--- config.mk ---
export PLATFORM = asap7
export DESIGN_NAME = reset_sequencer
export DESIGN_NICKNAME = d
export VERILOG_FILES = /design/src/rtl/rstseq_pkg.sv /design/src/rtl/rstseq_debounce.sv /design/src/rtl/reset_sequencer.sv
export SDC_FILE = /design/constraint.sdc
export NUM_CORES = 1
export LEC_CHECK = 0
export ABC_AREA = 1
export CAP_MARGIN = 10
export CORE_MARGIN = 1
export CORE_UTILIZATION = 60
export CORNER = TC
export DETAILED_ROUTE_END_ITERATION = 12
export DONT_BUFFER_PORTS = 1
export GPL_TIMING_DRIVEN = 1
export PLACE_DENSITY = 0.76
export SETUP_SLACK_MARGIN = 15.0
export SYNTH_ARGS = -nofsm -noshare
export SYNTH_HDL_FRONTEND = slang
export SYNTH_SLANG_ARGS = --single-unit
--- constraint.sdc ---
# times in ps, capacitances in fF
create_clock -name clk -period 780 [get_ports clk]
set_input_delay 117 -clock clk [delete_from_list [all_inputs] [get_ports clk]]
set_output_delay 117 -clock clk [all_outputs]
set_load 2 [all_outputs]
--- src/rtl/rstseq_pkg.sv ---
// Shared types and constant helpers for the reset/boot sequencer.
// No logic lives here; everything is elaboration-time.
package rstseq_pkg;

  typedef enum logic [2:0] {
    HARD     = 3'd0,
    SOFT     = 3'd1,
    WAIT_ROM = 3'd2,
    RUN      = 3'd3
  } state_t;

  typedef enum logic [1:0] {
    CAUSE_POR  = 2'd0,
    CAUSE_HARD = 2'd1,
    CAUSE_DL   = 2'd2,
    CAUSE_CFG  = 2'd3
  } cause_t;

  // Ceiling log2, never below 1 so a counter always has at least one bit.
  function automatic int clog2_min1(input int value);
    int r;
    r = 1;
    for (int i = 1; i < 31; i++) begin
      if ((1 << i) < value) r = i + 1;
    end
    return r;
  endfunction

  function automatic int max_int(input int a, input int b);
    return (a > b) ? a : b;
  endfunction

endpackage

--- src/rtl/rstseq_debounce.sv ---
// Button conditioner: 2-FF synchroniser, then output follows only after DEBOUNCE_CYCLES stable samples.
// Latency 2 + DEBOUNCE_CYCLES cycles; no flow control. Built only with RSTSEQ_DEBOUNCE_EN.
module rstseq_debounce
  import rstseq_pkg::*;
#(
  parameter int DEBOUNCE_CYCLES = 57272
) (
  input  logic clk,
  input  logic reset,
  input  logic btn_async_i,
  output logic btn_o
);

  localparam int DW = clog2_min1(DEBOUNCE_CYCLES);
  localparam logic [DW-1:0] LAST = DW'(DEBOUNCE_CYCLES - 1);

  logic [1:0]    sync_q;
  logic          stable_q, stable_d;
  logic [DW-1:0] cnt_q, cnt_d;

  // Counter tracks consecutive samples that disagree with the current output.
  always_comb begin
    stable_d = stable_q;
    cnt_d    = cnt_q;
    if (sync_q[1] == stable_q) begin
      cnt_d = '0;
    end else if (cnt_q == LAST) begin
      stable_d = sync_q[1];
      cnt_d    = '0;
    end else begin
      cnt_d = cnt_q + 1'b1;
    end
  end

  always_ff @(posedge clk) begin
    if (reset) begin
      sync_q   <= '0;
      stable_q <= 1'b0;
      cnt_q    <= '0;
    end else begin
      sync_q   <= {sync_q[0], btn_async_i};
      stable_q <= stable_d;
      cnt_q    <= cnt_d;
    end
  end

  assign btn_o = stable_q;

endmodule

--- src/rtl/reset_sequencer.sv ---
// Orders POR, OSD, download and config-change events into hard/soft core resets; outputs 1 cycle after the event.
// No flow control; optional button debouncer with `RSTSEQ_DEBOUNCE_EN.
module reset_sequencer
  import rstseq_pkg::*;
#(
  parameter int               CFG_W           = 4,
  parameter logic [CFG_W-1:0] CFG_MASK        = '1,
  parameter int               HARD_CYCLES     = 65536,
  parameter int               SOFT_CYCLES     = 16,
  parameter logic [7:0]       ROM_INDEX       = 8'd0,
  parameter int               REQUIRE_ROM     = 1,
  parameter int               DEBOUNCE_CYCLES = 57272
) (
  input  logic             clk,
  input  logic             reset,
  input  logic [CFG_W-1:0] cfg,
  input  logic             hard_req,
  input  logic             soft_req,
  input  logic             btn_req,
  input  logic             dl_active,
  input  logic [7:0]       dl_index,
  output logic             hard_reset,
  output logic             soft_reset,
  output logic             rom_loaded,
  output logic [2:0]       state,
  output logic [1:0]       cause
);

  localparam int CNT_W = clog2_min1(max_int(HARD_CYCLES, SOFT_CYCLES));
  localparam logic [CNT_W-1:0] HARD_LOAD = CNT_W'(HARD_CYCLES - 1);
  localparam logic [CNT_W-1:0] SOFT_LOAD = CNT_W'(SOFT_CYCLES - 1);

  state_t           state_q, state_d;
  cause_t           cause_q, cause_d;
  logic [CNT_W-1:0] cnt_q, cnt_d;
  logic             hard_q, soft_q;
  logic             rom_q, rom_d;
  logic [CFG_W-1:0] cfg_q;
  logic             dl_q;
  logic [7:0]       idx_q;

  logic btn_s;
  logic cfg_chg, hard_ev, soft_ev;

`ifdef RSTSEQ_DEBOUNCE_EN
  rstseq_debounce #(
    .DEBOUNCE_CYCLES(DEBOUNCE_CYCLES)
  ) u_debounce (
    .clk         (clk),
    .reset       (reset),
    .btn_async_i (btn_req),
    .btn_o       (btn_s)
  );
`else
  logic [1:0] btn_sync_q;
  logic       unused_debounce;

  // Debounce time is meaningless without the debouncer; fold it into a dead net.
  assign unused_debounce = ^32'(DEBOUNCE_CYCLES);

  always_ff @(posedge clk) begin
    if (reset) btn_sync_q <= '0;
    else       btn_sync_q <= {btn_sync_q[0], btn_req};
  end

  assign btn_s = btn_sync_q[1];
`endif

  always_comb begin
    cfg_chg = |((cfg ^ cfg_q) & CFG_MASK);
    hard_ev = hard_req | dl_active | cfg_chg;
    soft_ev = soft_req | btn_s;

    // Fall of dl_active lands while HARD is still counting out, so the ROM is in before SOFT ends.
    rom_d = rom_q | (dl_q & ~dl_active & (idx_q == ROM_INDEX));

    state_d = state_q;
    cnt_d   = cnt_q;
    cause_d = cause_q;

    if (hard_ev) begin
      state_d = HARD;
      cnt_d   = HARD_LOAD;
      if (dl_active)    cause_d = CAUSE_DL;
      else if (cfg_chg) cause_d = CAUSE_CFG;
      else              cause_d = CAUSE_HARD;
    end else begin
      case (state_q)
        HARD: begin
          if (cnt_q == '0) begin
            state_d = SOFT;
            cnt_d   = SOFT_LOAD;
          end else begin
            cnt_d = cnt_q - 1'b1;
          end
        end
        SOFT: begin
          if (soft_ev) begin
            cnt_d = SOFT_LOAD;
          end else if (cnt_q == '0) begin
            state_d = (rom_q || (REQUIRE_ROM == 0)) ? RUN : WAIT_ROM;
          end else begin
            cnt_d = cnt_q - 1'b1;
          end
        end
        WAIT_ROM: begin
          state_d = WAIT_ROM;
        end
        RUN: begin
          if (soft_ev) begin
            state_d = SOFT;
            cnt_d   = SOFT_LOAD;
          end
        end
        default: begin
          state_d = HARD;
          cnt_d   = HARD_LOAD;
        end
      endcase
    end
  end

  always_ff @(posedge clk) begin
    if (reset) begin
      state_q <= HARD;
      cnt_q   <= HARD_LOAD;
      cause_q <= CAUSE_POR;
      hard_q  <= 1'b1;
      soft_q  <= 1'b1;
      rom_q   <= 1'b0;
      cfg_q   <= cfg;
      dl_q    <= 1'b0;
      idx_q   <= 8'd0;
    end else begin
      state_q <= state_d;
      cnt_q   <= cnt_d;
      cause_q <= cause_d;
      hard_q  <= (state_d == HARD);
      soft_q  <= (state_d != RUN);
      rom_q   <= rom_d;
      cfg_q   <= cfg;
      dl_q    <= dl_active;
      if (dl_active) idx_q <= dl_index;
    end
  end

  assign hard_reset = hard_q;
  assign soft_reset = soft_q;
  assign rom_loaded = rom_q;
  assign state      = state_q;
  assign cause      = cause_q;

endmodule
==> results of run 1 <==
[worst register-to-register path: stages (launching register included)]
cell	delay, ps
DFFHQNx1	81
NAND2x2	30
NOR2x2	27
NAND2x2	31
NOR2x2	24
AOI21x1	56
NAND2x1	27
INVx1	66
AOI22x1	21
[synth_stat cells, types with 2 or more instances]
master,n
DFFHQNx1,38
INVx1,28
NAND2x1,23
NOR2x1,18
OA21x2,18
AND2x2,11
AOI22x1,11
AOI21x1,9
OAI21x1,9
XNOR2x2,7
AND3x1,6
BUFx2,6
NAND3x1,6
AO21x1,5
NOR3x1,3
INVx2,2
NAND2x2,2
NOR2x2,2
OA211x2,2
XOR2x2,2
[final cells by class]
class                   instances  area (sq um)
clock buffers                   6         0.481
well taps                      50          1.46
tie cells                       1        0.0437
fillers                       245          16.4
clock inverters                 2         0.146
inverters                      30          1.34
multi-input cells             138          15.4
flip-flops and latches         38          11.1
[power by group]
group / switching, W / internal (W)
sequential: 0.000000589 / 0.0000582
clock: 0.0000196 / 0.00000994
combinational: 0.00000336 / 0.00000326
[flip-flops by register name, summed over array words and instances (netlist names)]
| register | count |
|---|---|
| btn_sync_q | 2 |
| cause | 2 |
| cfg_q | 4 |
| cnt_q | 16 |
| dl_q | 1 |
| hard_reset | 1 |
| idx_q | 8 |
| rom_loaded | 1 |
| soft_reset | 1 |
| state | 2 |
[path summary, 6_finish.rpt]
| kind | from | to | slack, ps | cells after the start |
|---|---|---|---|---|
| worst min-delay path | cfg[0] | cfg_q[0]$_DFF_P_ | 41 | 0 |
| worst max-delay path | cnt_q[0]$_SDFFE_PP1P_ | cnt_q[14]$_SDFFE_PP1P_ | 414 | 8 |
| worst min register to register | btn_sync_q[0]$_SDFF_PP0_ | btn_sync_q[1]$_SDFF_PP0_ | 47 | 1 |
| worst max register to register | cnt_q[0]$_SDFFE_PP1P_ | cnt_q[14]$_SDFFE_PP1P_ | 414 | 8 |
[cell families after synthesis]
family,count (synthesis),share of synthesized area
other cells,1,0.00153
simple gates,75,0.269
compound gates,54,0.217
buf+inv,38,0.0763
xor+xnor,9,0.0504
flops,38,0.387
[layer usage]
layer | vias up | global-route usage | wire, um
M7 | - | 0 | 0
M6 | 0 | 0 | 0
M5 | 0 | 0.0209 | 12
M4 | 16 | 0.0399 | 42
M3 | 71 | 0.151 | 210
M2 | 864 | 0.129 | 149
M1 | 690 | - | -
[layout by cell type, fill, tap and decap left out]
cell	Yosys	layout
AND2x2	11	11
AND3x1	6	6
AO21x1	5	5
AOI21x1	9	9
AOI22x1	11	11
BUFx2	6	5
BUFx4f	0	1
DFFHQNx1	38	38
INVx1	28	28
INVx2	2	2
INVx3	0	2
NAND2x1	23	23
NAND2x2	2	2
NAND3x1	6	6
NOR2x1	18	18
NOR2x2	2	2
NOR3x1	3	3
NOR3x2	1	1
OA211x2	2	2
OA21x2	18	18
OAI21x1	9	9
OR2x2	1	1
OR4x1	1	1
OR5x1	1	1
TIELOx1	1	1
XNOR2x2	7	7
XOR2x2	2	2
[per-stage QoR]
stage	area [sq um]	worst slack [ps]	utilization	cells	hold WS (ps)
4_1_cts	29.9	413	0.646	265	40.8
5_1_grt	29.9	394	0.646	265	37.0
2_1_floorplan	28.7	433	-	215	48.7
6_report	29.9	414	0.646	265	40.7
3_5_place_dp	29.3	410	0.632	257	51.4
3_3_place_gp	29.3	414	0.632	257	50.2
==> impl_metrics.prom, run 1 <==
# TYPE chip_impl_metric gauge
chip_impl_metric{name="pnr_total_power",unit="W"} 0.0000950
chip_impl_metric{name="finalCriticalPeriod",unit="ps"} 366
chip_impl_metric{name="tritoncts.num_buffers",unit=""} 5
chip_impl_metric{name="cts_hold_buffers",unit=""} 0
chip_impl_metric{name="post-route-drc-count",unit=""} 0
chip_impl_metric{name="detailedRoute.firstPassIterationCount",unit=""} 3
chip_impl_info{name="clock-root-buffer",value="BUFx2"} 1
chip_impl_metric{name="design.die.area",unit="sq um"} 79.4
chip_impl_metric{name="tritoncts_num_sinks",unit=""} 38
chip_impl_metric{name="via_count_of_the_first_global_routing_pass",unit=""} 1721
chip_impl_metric{name="setup-tns-final",unit="ps"} 0
chip_impl_metric{name="finalWeightedCongestion",unit=""} 0.503
chip_impl_metric{name="viasPerCell",unit=""} 6.19
chip_impl_metric{name="die-width",unit="um"} 8.91
chip_impl_metric{name="synth_top_area_frac",unit=""} 0.387
chip_impl_metric{name="avgSynthCellArea",unit="sq um"} 0.133
chip_impl_info{name="yosysTopAreaCell",value="DFFHQNx1"} 1
chip_impl_info{name="cpMaxStageDelayCell",value="DFFHQNx1"} 1
chip_impl_metric{name="fin_crit_sh",unit=""} 0.470
chip_impl_metric{name="antenna_diode_count",unit=""} 0
chip_impl_metric{name="grt_use_total",unit=""} 0.0704
chip_impl_info{name="synthFlopType",value="DFFHQNx1"} 1
chip_impl_metric{name="clk_latency",unit="ps"} 53
chip_impl_metric{name="dieHeight",unit="um"} 8.91
chip_impl_metric{name="synthCells",unit=""} 215
chip_impl_metric{name="synth_seq_area_share",unit=""} 0.387
chip_impl_metric{name="violation_count_after_the_first_detailed_routing_iteration",unit=""} 24
chip_impl_info{name="critPathLaunchType",value="flip-flop"} 1
chip_impl_metric{name="io_buffer_count",unit=""} 0
chip_impl_metric{name="max_freq",unit="MHz"} 2730
chip_impl_info{name="run_status",value="completed"} 1
chip_impl_metric{name="area.growth.synth_to_final",unit="%"} 4.32
chip_impl_metric{name="cts_post_setup_buffers_inserted",unit=""} 0
chip_impl_metric{name="power.static_leakage",unit="nW"} 25.0
chip_impl_metric{name="finalHoldViolCount",unit=""} 0
chip_impl_metric{name="synthesis.nets",unit=""} 233
chip_impl_metric{name="critPathMaxFanout",unit=""} 11
chip_impl_metric{name="layout.nets",unit=""} 232
chip_impl_metric{name="ys_async_sr_fraction",unit=""} 0
chip_impl_metric{name="critPathMaxStageDelay",unit="ps"} 81
chip_impl_metric{name="dp_hpwl",unit="um"} 326
chip_impl_metric{name="std_cell_rows",unit=""} 25
chip_impl_metric{name="fin_worst_skew",unit="ps"} 5.42
chip_impl_metric{name="grt_max_degree",unit=""} 16
chip_impl_metric{name="post_route_cells_drive_above_1_share",unit=""} 0.260
chip_impl_info{name="cp_cell_sequence",value="NAND2x2 -> NOR2x2 -> NAND2x2 -> NOR2x2 -> AOI21x1 -> NAND2x1 -> INVx1 -> AOI22x1"} 1
chip_impl_info{name="cpLargestDelayFamily",value="simple AND/OR/NAND/NOR gates"} 1
chip_impl_metric{name="maxCapViolations",unit=""} 0
chip_impl_metric{name="avgRoutedWirePerCell",unit="um"} 1.57
chip_impl_metric{name="cts-resized-gates",unit=""} 0
chip_impl_metric{name="ios",unit=""} 26
chip_impl_metric{name="clock_tree.htree_level_count",unit=""} 2
chip_impl_metric{name="report.final.setup_viol",unit=""} 0
chip_impl_metric{name="placeableCoreArea",unit="sq um"} 46.3
chip_impl_info{name="netlist_top_cells_area",value="DFFHQNx1, NAND2x1, OA21x2"} 1
chip_impl_metric{name="antenna_violating_nets_post_route",unit=""} 0
chip_impl_metric{name="max_slew.worst_pin.slew",unit="ps"} 165
chip_impl_info{name="setup.worst_path.end_class",value="flip-flop"} 1
chip_impl_metric{name="ctsLongestPathBuffers",unit=""} 2
chip_impl_metric{name="path_clk_slew",unit="ps"} 37
chip_impl_metric{name="grt_first_pass_wirelength",unit="um"} 712
chip_impl_info{name="timing.hold.worst.class",value="primary input to flip-flop"} 1
chip_impl_metric{name="worstPathArrival",unit="ps"} 415
chip_impl_metric{name="path_buf_inv",unit=""} 1
chip_impl_info{name="tritoncts",value="built"} 1
chip_impl_metric{name="yosys_warnings",unit=""} 1
chip_impl_metric{name="report.final.slew_viol_count",unit=""} 0
chip_impl_metric{name="synth.cell_area",unit="sq um"} 28.7
chip_impl_metric{name="start_util",unit=""} 0.619
chip_impl_metric{name="power.ir.vdd_worst",unit="uV"} 917
chip_impl_metric{name="total_number_of_vias",unit=""} 1641
chip_impl_metric{name="grt-ovfl-total",unit=""} 0
chip_impl_info{name="setup.worst_path.class",value="flip-flop to flip-flop"} 1
chip_impl_metric{name="detail_route.wirelength",unit="um"} 415
chip_impl_metric{name="maxSlewHeadroom",unit=""} 0.483
chip_impl_metric{name="worst_ep_required_time",unit="ps"} 829
chip_impl_metric{name="pwr_density_cell",unit="nW/um^2"} 3180
chip_impl_metric{name="number_of_library_cell_types_mapped_by_synthesis",unit=""} 27
chip_impl_metric{name="synth_seq_cells",unit=""} 38
chip_impl_info{name="rsz0062_at_grt",value="no"} 1
No activity file was read; power rests on OpenSTA's default activity.
==> run 2, diff against run 1 <==
- CORE_UTILIZATION: 60 -> 56
- PLACE_DENSITY: 0.76 -> 0.75
- clock period: 780 -> 310 ps (I/O delays scaled with it)
==> run 2 against run 1 <==
First-iteration DRC count rose by 50%. Critical endpoint is now cnt_q[2]$_SDFFE_PP1P_. Combinational power grew to 3.3 times the previous value. Critical path type unchanged. Design area rose by 12%. Total power grew to 3.0 times the previous value. Critical path depth increased by 2. Global-route usage grew 0.073 points. Die area rose by 5.5%. Largest cell class unchanged.
==> impl_metrics.prom, run 2 (synthesis results as in run 1) <==
# TYPE chip_impl_metric gauge
chip_impl_metric{name="report.final.slew_viol_count",unit=""} 0
chip_impl_metric{name="detailedRoute.firstPassIterationCount",unit=""} 2
chip_impl_metric{name="finalCriticalPeriod",unit="ps"} 280
chip_impl_metric{name="wirelength_m2",unit="um"} 188
chip_impl_metric{name="antenna_diode_count",unit=""} 0
chip_impl_metric{name="filler_cell_count",unit=""} 236
chip_impl_metric{name="sequential_area",unit="sq um"} 11.1
chip_impl_metric{name="dp_hpwl",unit="um"} 345
chip_impl_metric{name="finalWeightedCongestion",unit=""} 0.512
chip_impl_metric{name="io_buffer_count",unit=""} 0
chip_impl_info{name="critPathLaunchType",value="flip-flop"} 1
chip_impl_info{name="timing.hold.worst.class",value="primary input to flip-flop"} 1
chip_impl_metric{name="detailedPlace.worstSlack",unit="ps"} -5.22
chip_impl_metric{name="design.die.area",unit="sq um"} 83.8
chip_impl_metric{name="placeableCoreArea",unit="sq um"} 50.0
chip_impl_info{name="final_cell_mix",value="DFFHQNx1, INVx1, BUFx2"} 1
chip_impl_metric{name="route.m4.wl",unit="um"} 41
chip_impl_metric{name="finalCoreUtilization",unit=""} 0.669
chip_impl_metric{name="power.ir.vdd_worst",unit="uV"} 1740
chip_impl_metric{name="critPathMaxFanout",unit=""} 6
chip_impl_metric{name="dieHeight",unit="um"} 9.15
chip_impl_metric{name="fin_crit_sh",unit=""} 0.904
chip_impl_metric{name="report.final.setup_viol",unit=""} 0
chip_impl_info{name="rsz0062_at_grt",value="no"} 1
chip_impl_metric{name="layout.nets",unit=""} 268
chip_impl_metric{name="tritoncts_num_sinks",unit=""} 38
chip_impl_metric{name="detail_route.wirelength",unit="um"} 474
chip_impl_metric{name="maxSlewHeadroom",unit=""} 0.655
chip_impl_metric{name="fin_worst_skew",unit="ps"} 6.30
chip_impl_metric{name="finalHoldViolCount",unit=""} 0
chip_impl_metric{name="path_buf_inv",unit=""} 2
chip_impl_metric{name="die-width",unit="um"} 9.15
chip_impl_metric{name="tritoncts.num_buffers",unit=""} 5
chip_impl_metric{name="start_util",unit=""} 0.573
chip_impl_metric{name="ctsLongestPathBuffers",unit=""} 2
chip_impl_metric{name="worst_ep_required_time",unit="ps"} 354
chip_impl_info{name="top_regs",value="cnt_q: 16 flops, idx_q: 8 flops, cfg_q: 4 flops"} 1
chip_impl_metric{name="power.static_leakage",unit="nW"} 31.0
chip_impl_metric{name="critPathMaxStageDelay",unit="ps"} 68
chip_impl_metric{name="avgRoutedWirePerCell",unit="um"} 1.56
chip_impl_metric{name="grt_first_pass_wirelength",unit="um"} 786
chip_impl_info{name="cp_cell_sequence",value="NAND2x2 -> NOR2x2 -> NAND2x2 -> NOR2x2 -> AOI21x1 -> BUFx6f -> NOR2x1 -> NAND3x1 -> OAI21x1 -> INVx2"} 1
chip_impl_metric{name="grt-ovfl-total",unit=""} 0
chip_impl_info{name="tritoncts",value="built"} 1
chip_impl_metric{name="finalWorstSetupSlack",unit="ps"} 29.7
chip_impl_metric{name="viasPerCell",unit=""} 6.24
chip_impl_metric{name="std_cell_rows",unit=""} 26
chip_impl_metric{name="multiInputGateArea",unit="sq um"} 15.4
chip_impl_metric{name="pnr_total_power",unit="W"} 0.000287
chip_impl_info{name="final_common_cell",value="DFFHQNx1"} 1
chip_impl_info{name="setup.worst_path.class",value="flip-flop to flip-flop"} 1
chip_impl_metric{name="max_freq",unit="MHz"} 3570
chip_impl_metric{name="area.growth.synth_to_final",unit="%"} 16.7
chip_impl_info{name="cpLargestDelayFamily",value="simple AND/OR/NAND/NOR gates"} 1
chip_impl_metric{name="grt_use_total",unit=""} 0.0712
chip_impl_info{name="clock-root-buffer",value="BUFx2"} 1
chip_impl_info{name="largest-register",value="cnt_q"} 1
chip_impl_info{name="run_status",value="completed"} 1
chip_impl_metric{name="detailroute.wirelength.m3",unit="um"} 226
chip_impl_metric{name="clock_tree.htree_level_count",unit=""} 2
chip_impl_metric{name="ios",unit=""} 26
chip_impl_metric{name="worstPathArrival",unit="ps"} 324
chip_impl_metric{name="maxCapViolations",unit=""} 0
chip_impl_metric{name="clk_latency",unit="ps"} 55
chip_impl_metric{name="post_route_cells_drive_above_1_share",unit=""} 0.371
chip_impl_metric{name="largest_register_ff_count",unit=""} 16
chip_impl_metric{name="total_number_of_vias",unit=""} 1890
chip_impl_metric{name="path_clk_slew",unit="ps"} 39
chip_impl_metric{name="post-route-drc-count",unit=""} 0
chip_impl_metric{name="pwr_density_cell",unit="nW/um^2"} 8580
chip_impl_info{name="cpMaxStageDelayCell",value="DFFHQNx1"} 1
chip_impl_info{name="setup.worst_path.end_class",value="flip-flop"} 1
chip_impl_metric{name="grt_max_degree",unit=""} 16
chip_impl_metric{name="violation_count_after_the_first_detailed_routing_iteration",unit=""} 36
chip_impl_metric{name="antenna_violating_nets_post_route",unit=""} 0
chip_impl_metric{name="max_slew.worst_pin.slew",unit="ps"} 110
chip_impl_metric{name="via_count_of_the_first_global_routing_pass",unit=""} 1823
## run 2: cell count changes in the layout (fill, tap and decap cells not counted), sizes merged
cell / previous run / this run
BUF: 6 / 44
INV: 32 / 30
## run 2: final timing paths
check                           depth (start not counted)  slack (ps)                   start                     end
worst max register to register                         10          30   cnt_q[0]$_SDFFE_PP1P_   cnt_q[2]$_SDFFE_PP1P_
worst min-delay path                                    2           3                  cfg[0]        cfg_q[0]$_DFF_P_
worst min register to register                          1          60  cnt_q[11]$_SDFFE_PP1P_  cnt_q[11]$_SDFFE_PP1P_
worst max-delay path                                   10          30   cnt_q[0]$_SDFFE_PP1P_   cnt_q[2]$_SDFFE_PP1P_
## run 2: layer usage
metal,GRT usage,part of all wire,vias to the layer above
M7,0,0,-
M6,0,0,0
M5,0.0250,0.038,0
M4,0.0302,0.086,15
M3,0.140,0.48,91
M2,0.151,0.40,1022
M1,-,-,762
## run 2: what timing repair did
action / 4_1_cts / 5_1_grt
pin swaps: 2 / 2
setup buffers: 3 / 2
resized for setup: 0 / 1
endpoints found under the hold margin: 14 / 2
hold buffers: 18 / 2
setup endpoints to repair: 15 / 11
## run 2: cell type report
type / instances / area share
Tie cell: 1 / 0.00131
Inverter: 30 / 0.0410
Sequential cell: 38 / 0.331
Multi-Input combinational cell: 138 / 0.459
Tap cell: 52 / 0.0453
Timing Repair Buffer: 36 / 0.0889
Clock buffer: 8 / 0.0336
## run 2: power by group
group,internal (W),switching [W]
Combinational,0.0000115,0.0000101
Sequential,0.000146,0.00000144
Clock,0.0000676,0.0000500
## run 2: metrics by stage
| step | cells | hold WS [ps] | instance area [sq um] | setup TNS [ps] |
|---|---|---|---|---|
| 3_3_place_gp | 270 | 36.0 | 30.4 | 0 |
| 4_1_cts | 299 | 0.306 | 33.1 | 0 |
| 2_1_floorplan | 215 | 35.9 | 28.7 | -121 |
| 3_5_place_dp | 270 | 36.0 | 30.4 | -10.5 |
| 6_report | 303 | 3.50 | 33.5 | 0 |
| 5_1_grt | 303 | 0.549 | 33.5 | 0 |
==> run 3, diff against run 2 <==
- CORE_ASPECT_RATIO: not set -> 2
- CORE_UTILIZATION: 56 -> 60
- GPL_ROUTABILITY_DRIVEN: not set -> 1
- PLACE_DENSITY: 0.75 -> 0.76
- clock period: 310 -> 340 ps (I/O delays scaled with it)
==> run 3 against run 2 <==
Wire length fell by 2.3%. Non-clock buffer count fell by 9. Clock-buffer cell count down 1. Worst setup slack improved by 5.8 ps. Worst hold slack gained 3.8 ps. Critical path depth fell by 1. Via count fell by 5.0%. Clock power is 31% lower. Clock skew fell by 1.2 ps. Sequential share of layout area rose by 0.66 points. Fmax shrank 8.0%. Critical path type unchanged. Largest cell class unchanged. Highest routed layer unchanged.
==> impl_metrics.prom, run 3 (synthesis results as in run 1) <==
# TYPE chip_impl_metric gauge
chip_impl_info{name="run_status",value="completed"} 1
chip_impl_metric{name="antenna_violating_nets_post_route",unit=""} 0
chip_impl_metric{name="io_buffer_count",unit=""} 0
chip_impl_info{name="cpMaxStageDelayCell",value="DFFHQNx1"} 1
chip_impl_info{name="cpLargestDelayFamily",value="simple AND/OR/NAND/NOR gates"} 1
chip_impl_metric{name="worst_ep_required_time",unit="ps"} 381
chip_impl_metric{name="start_util",unit=""} 0.624
chip_impl_metric{name="die-width",unit="um"} 6.89
chip_impl_metric{name="cts-resized-gates",unit=""} 0
chip_impl_metric{name="path_buf_inv",unit=""} 1
chip_impl_info{name="largest-register",value="cnt_q"} 1
chip_impl_metric{name="grt_use_total",unit=""} 0.0727
chip_impl_metric{name="maxSlewHeadroom",unit=""} 0.648
chip_impl_metric{name="placeableCoreArea",unit="sq um"} 45.9
chip_impl_metric{name="max_freq",unit="MHz"} 3280
chip_impl_metric{name="final_design_area_no_fill",unit="sq um"} 32.8
chip_impl_metric{name="post-route-drc-count",unit=""} 0
chip_impl_metric{name="ios",unit=""} 26
chip_impl_metric{name="grt_first_pass_wirelength",unit="um"} 765
chip_impl_metric{name="grt_max_degree",unit=""} 16
chip_impl_metric{name="power.ir.vdd_worst",unit="uV"} 3180
chip_impl_info{name="clock-root-buffer",value="BUFx2"} 1
chip_impl_info{name="timing.hold.worst.class",value="primary input to flip-flop"} 1
chip_impl_info{name="cp_cell_sequence",value="NAND2x2 -> NOR2x2 -> NAND2x2 -> NOR2x2 -> AOI21x1 -> NOR2x1 -> NAND3x1 -> OAI21x1 -> INVx2"} 1
chip_impl_info{name="top_regs",value="cnt_q: 16 flops, idx_q: 8 flops, cfg_q: 4 flops"} 1
chip_impl_metric{name="dieHeight",unit="um"} 11.8
chip_impl_metric{name="path_clk_slew",unit="ps"} 36
chip_impl_metric{name="tritoncts_num_sinks",unit=""} 38
chip_impl_metric{name="avgRoutedWirePerCell",unit="um"} 1.49
chip_impl_metric{name="maxCapViolations",unit=""} 0
chip_impl_metric{name="finalCriticalPeriod",unit="ps"} 305
chip_impl_metric{name="total_number_of_vias",unit=""} 1795
chip_impl_info{name="tritoncts",value="built"} 1
chip_impl_metric{name="report.final.setup_viol",unit=""} 0
chip_impl_metric{name="ctsLongestPathBuffers",unit=""} 2
chip_impl_metric{name="placed_instance_area",unit="sq um"} 30.5
chip_impl_metric{name="design.die.area",unit="sq um"} 81.1
chip_impl_metric{name="fin_crit_sh",unit=""} 0.896
chip_impl_metric{name="critPathMaxFanout",unit=""} 6
chip_impl_metric{name="critPathMaxStageDelay",unit="ps"} 69
chip_impl_metric{name="antenna_diode_count",unit=""} 0
chip_impl_metric{name="via_count_of_the_first_global_routing_pass",unit=""} 1862
chip_impl_metric{name="setup-tns-final",unit="ps"} 0
chip_impl_metric{name="tritoncts.num_buffers",unit=""} 5
chip_impl_metric{name="finalHoldViolCount",unit=""} 0
chip_impl_info{name="rsz0062_at_grt",value="no"} 1
chip_impl_metric{name="worstPathArrival",unit="ps"} 345
chip_impl_metric{name="fin_worst_skew",unit="ps"} 5.10
chip_impl_metric{name="largest_register_ff_count",unit=""} 16
chip_impl_metric{name="post_route_cells_drive_above_1_share",unit=""} 0.340
chip_impl_info{name="setup.worst_path.class",value="flip-flop to flip-flop"} 1
chip_impl_metric{name="fin_hold_ws",unit="ps"} 7.26
chip_impl_metric{name="grt-ovfl-total",unit=""} 0
chip_impl_metric{name="clk_latency",unit="ps"} 53
chip_impl_metric{name="violation_count_after_the_first_detailed_routing_iteration",unit=""} 37
chip_impl_info{name="final_cell_mix",value="DFFHQNx1, INVx1, NAND2x1"} 1
chip_impl_metric{name="viasPerCell",unit=""} 5.77
chip_impl_metric{name="pwr_density_cell",unit="nW/um^2"} 7180
chip_impl_info{name="setup.worst_path.end_class",value="flip-flop"} 1
chip_impl_metric{name="layout.nets",unit=""} 259
chip_impl_metric{name="report.final.slew_viol_count",unit=""} 0
chip_impl_metric{name="detail_route.wirelength",unit="um"} 463
chip_impl_metric{name="power.static_leakage",unit="nW"} 28.7
chip_impl_metric{name="finalWeightedCongestion",unit=""} 0.546
chip_impl_metric{name="clock_tree.htree_level_count",unit=""} 2
chip_impl_metric{name="detailedRoute.firstPassIterationCount",unit=""} 4
chip_impl_info{name="critPathLaunchType",value="flip-flop"} 1
chip_impl_metric{name="dp_hpwl",unit="um"} 366
chip_impl_metric{name="area.growth.synth_to_final",unit="%"} 14.4
chip_impl_info{name="final_common_cell",value="DFFHQNx1"} 1
chip_impl_metric{name="std_cell_rows",unit=""} 35
chip_impl_metric{name="max_slew.worst_pin.slew",unit="ps"} 112
==> run 3: repair_timing <==
item                                   CTS  global route
setup endpoints to repair                0             4
hold buffers                            15             2
setup buffers                            0             3
endpoints found under the hold margin   12             2
==> run 3: power by group <==
part / switching (W) / total, W / internal [W]
Combinational: 0.00000902 / 0.0000192 / 0.0000102
Clock: 0.0000418 / 0.0000814 / 0.0000396
Sequential: 0.00000129 / 0.000135 / 0.000134
Total: 0.0000521 / 0.000236 / 0.000183
==> run 3: cell type report <==
| cell class | instances | area, sq um |
|---|---|---|
| Tap cell | 70 | 2.04 |
| Timing Repair Buffer | 27 | 2.17 |
| Inverter | 30 | 1.34 |
| Tie cell | 1 | 0.0437 |
| Fill cell | 239 | 13.1 |
| Multi-Input combinational cell | 138 | 15.4 |
| Clock buffer | 7 | 0.773 |
| Sequential cell | 38 | 11.1 |
==> run 3: metal layers <==
layer / GRT usage / up-vias / routed length (um)
M1: - / 742 / -
M4: 0.0311 / 21 / 35
M2: 0.102 / 956 / 129
M3: 0.187 / 76 / 277
M7: 0 / - / 0
M5: 0.0280 / 0 / 21
M6: 0 / 0 / 0
==> run 3: final timing paths <==
check | slack [ps] | end | cells after the start | startpoint
worst max-delay path | 35 | cnt_q[2]$_SDFFE_PP1P_ | 9 | cnt_q[0]$_SDFFE_PP1P_
worst min-delay path | 7 | btn_sync_q[1]$_SDFF_PP0_ | 2 | reset
worst max register to register | 35 | cnt_q[2]$_SDFFE_PP1P_ | 9 | cnt_q[0]$_SDFFE_PP1P_
worst min register to register | 43 | btn_sync_q[1]$_SDFF_PP0_ | 1 | btn_sync_q[0]$_SDFF_PP0_
==> run 3: worst register-to-register path, delay by kind of cell (launching register included) <==
| family | cells | stage delay (ps) |
|---|---|---|
| simple gates | 6 | 162 |
| flops | 1 | 69 |
| compound gates | 2 | 53 |
| buf+inv | 1 | 9 |
==> run 3: through the flow <==
| stage | worst slack [ps] | utilization | instances | total power [W] |
|---|---|---|---|---|
| 5_1_grt | 22.3 | 0.714 | 311 | 0.000241 |
| 2_1_floorplan | 17.9 | - | 215 | 0.000156 |
| 6_report | 35.5 | 0.714 | 311 | 0.000236 |
| 3_3_place_gp | 34.7 | 0.663 | 284 | 0.000156 |
| 4_1_cts | 26.7 | 0.704 | 306 | 0.000236 |
| 3_5_place_dp | 25.8 | 0.663 | 284 | 0.000156 |
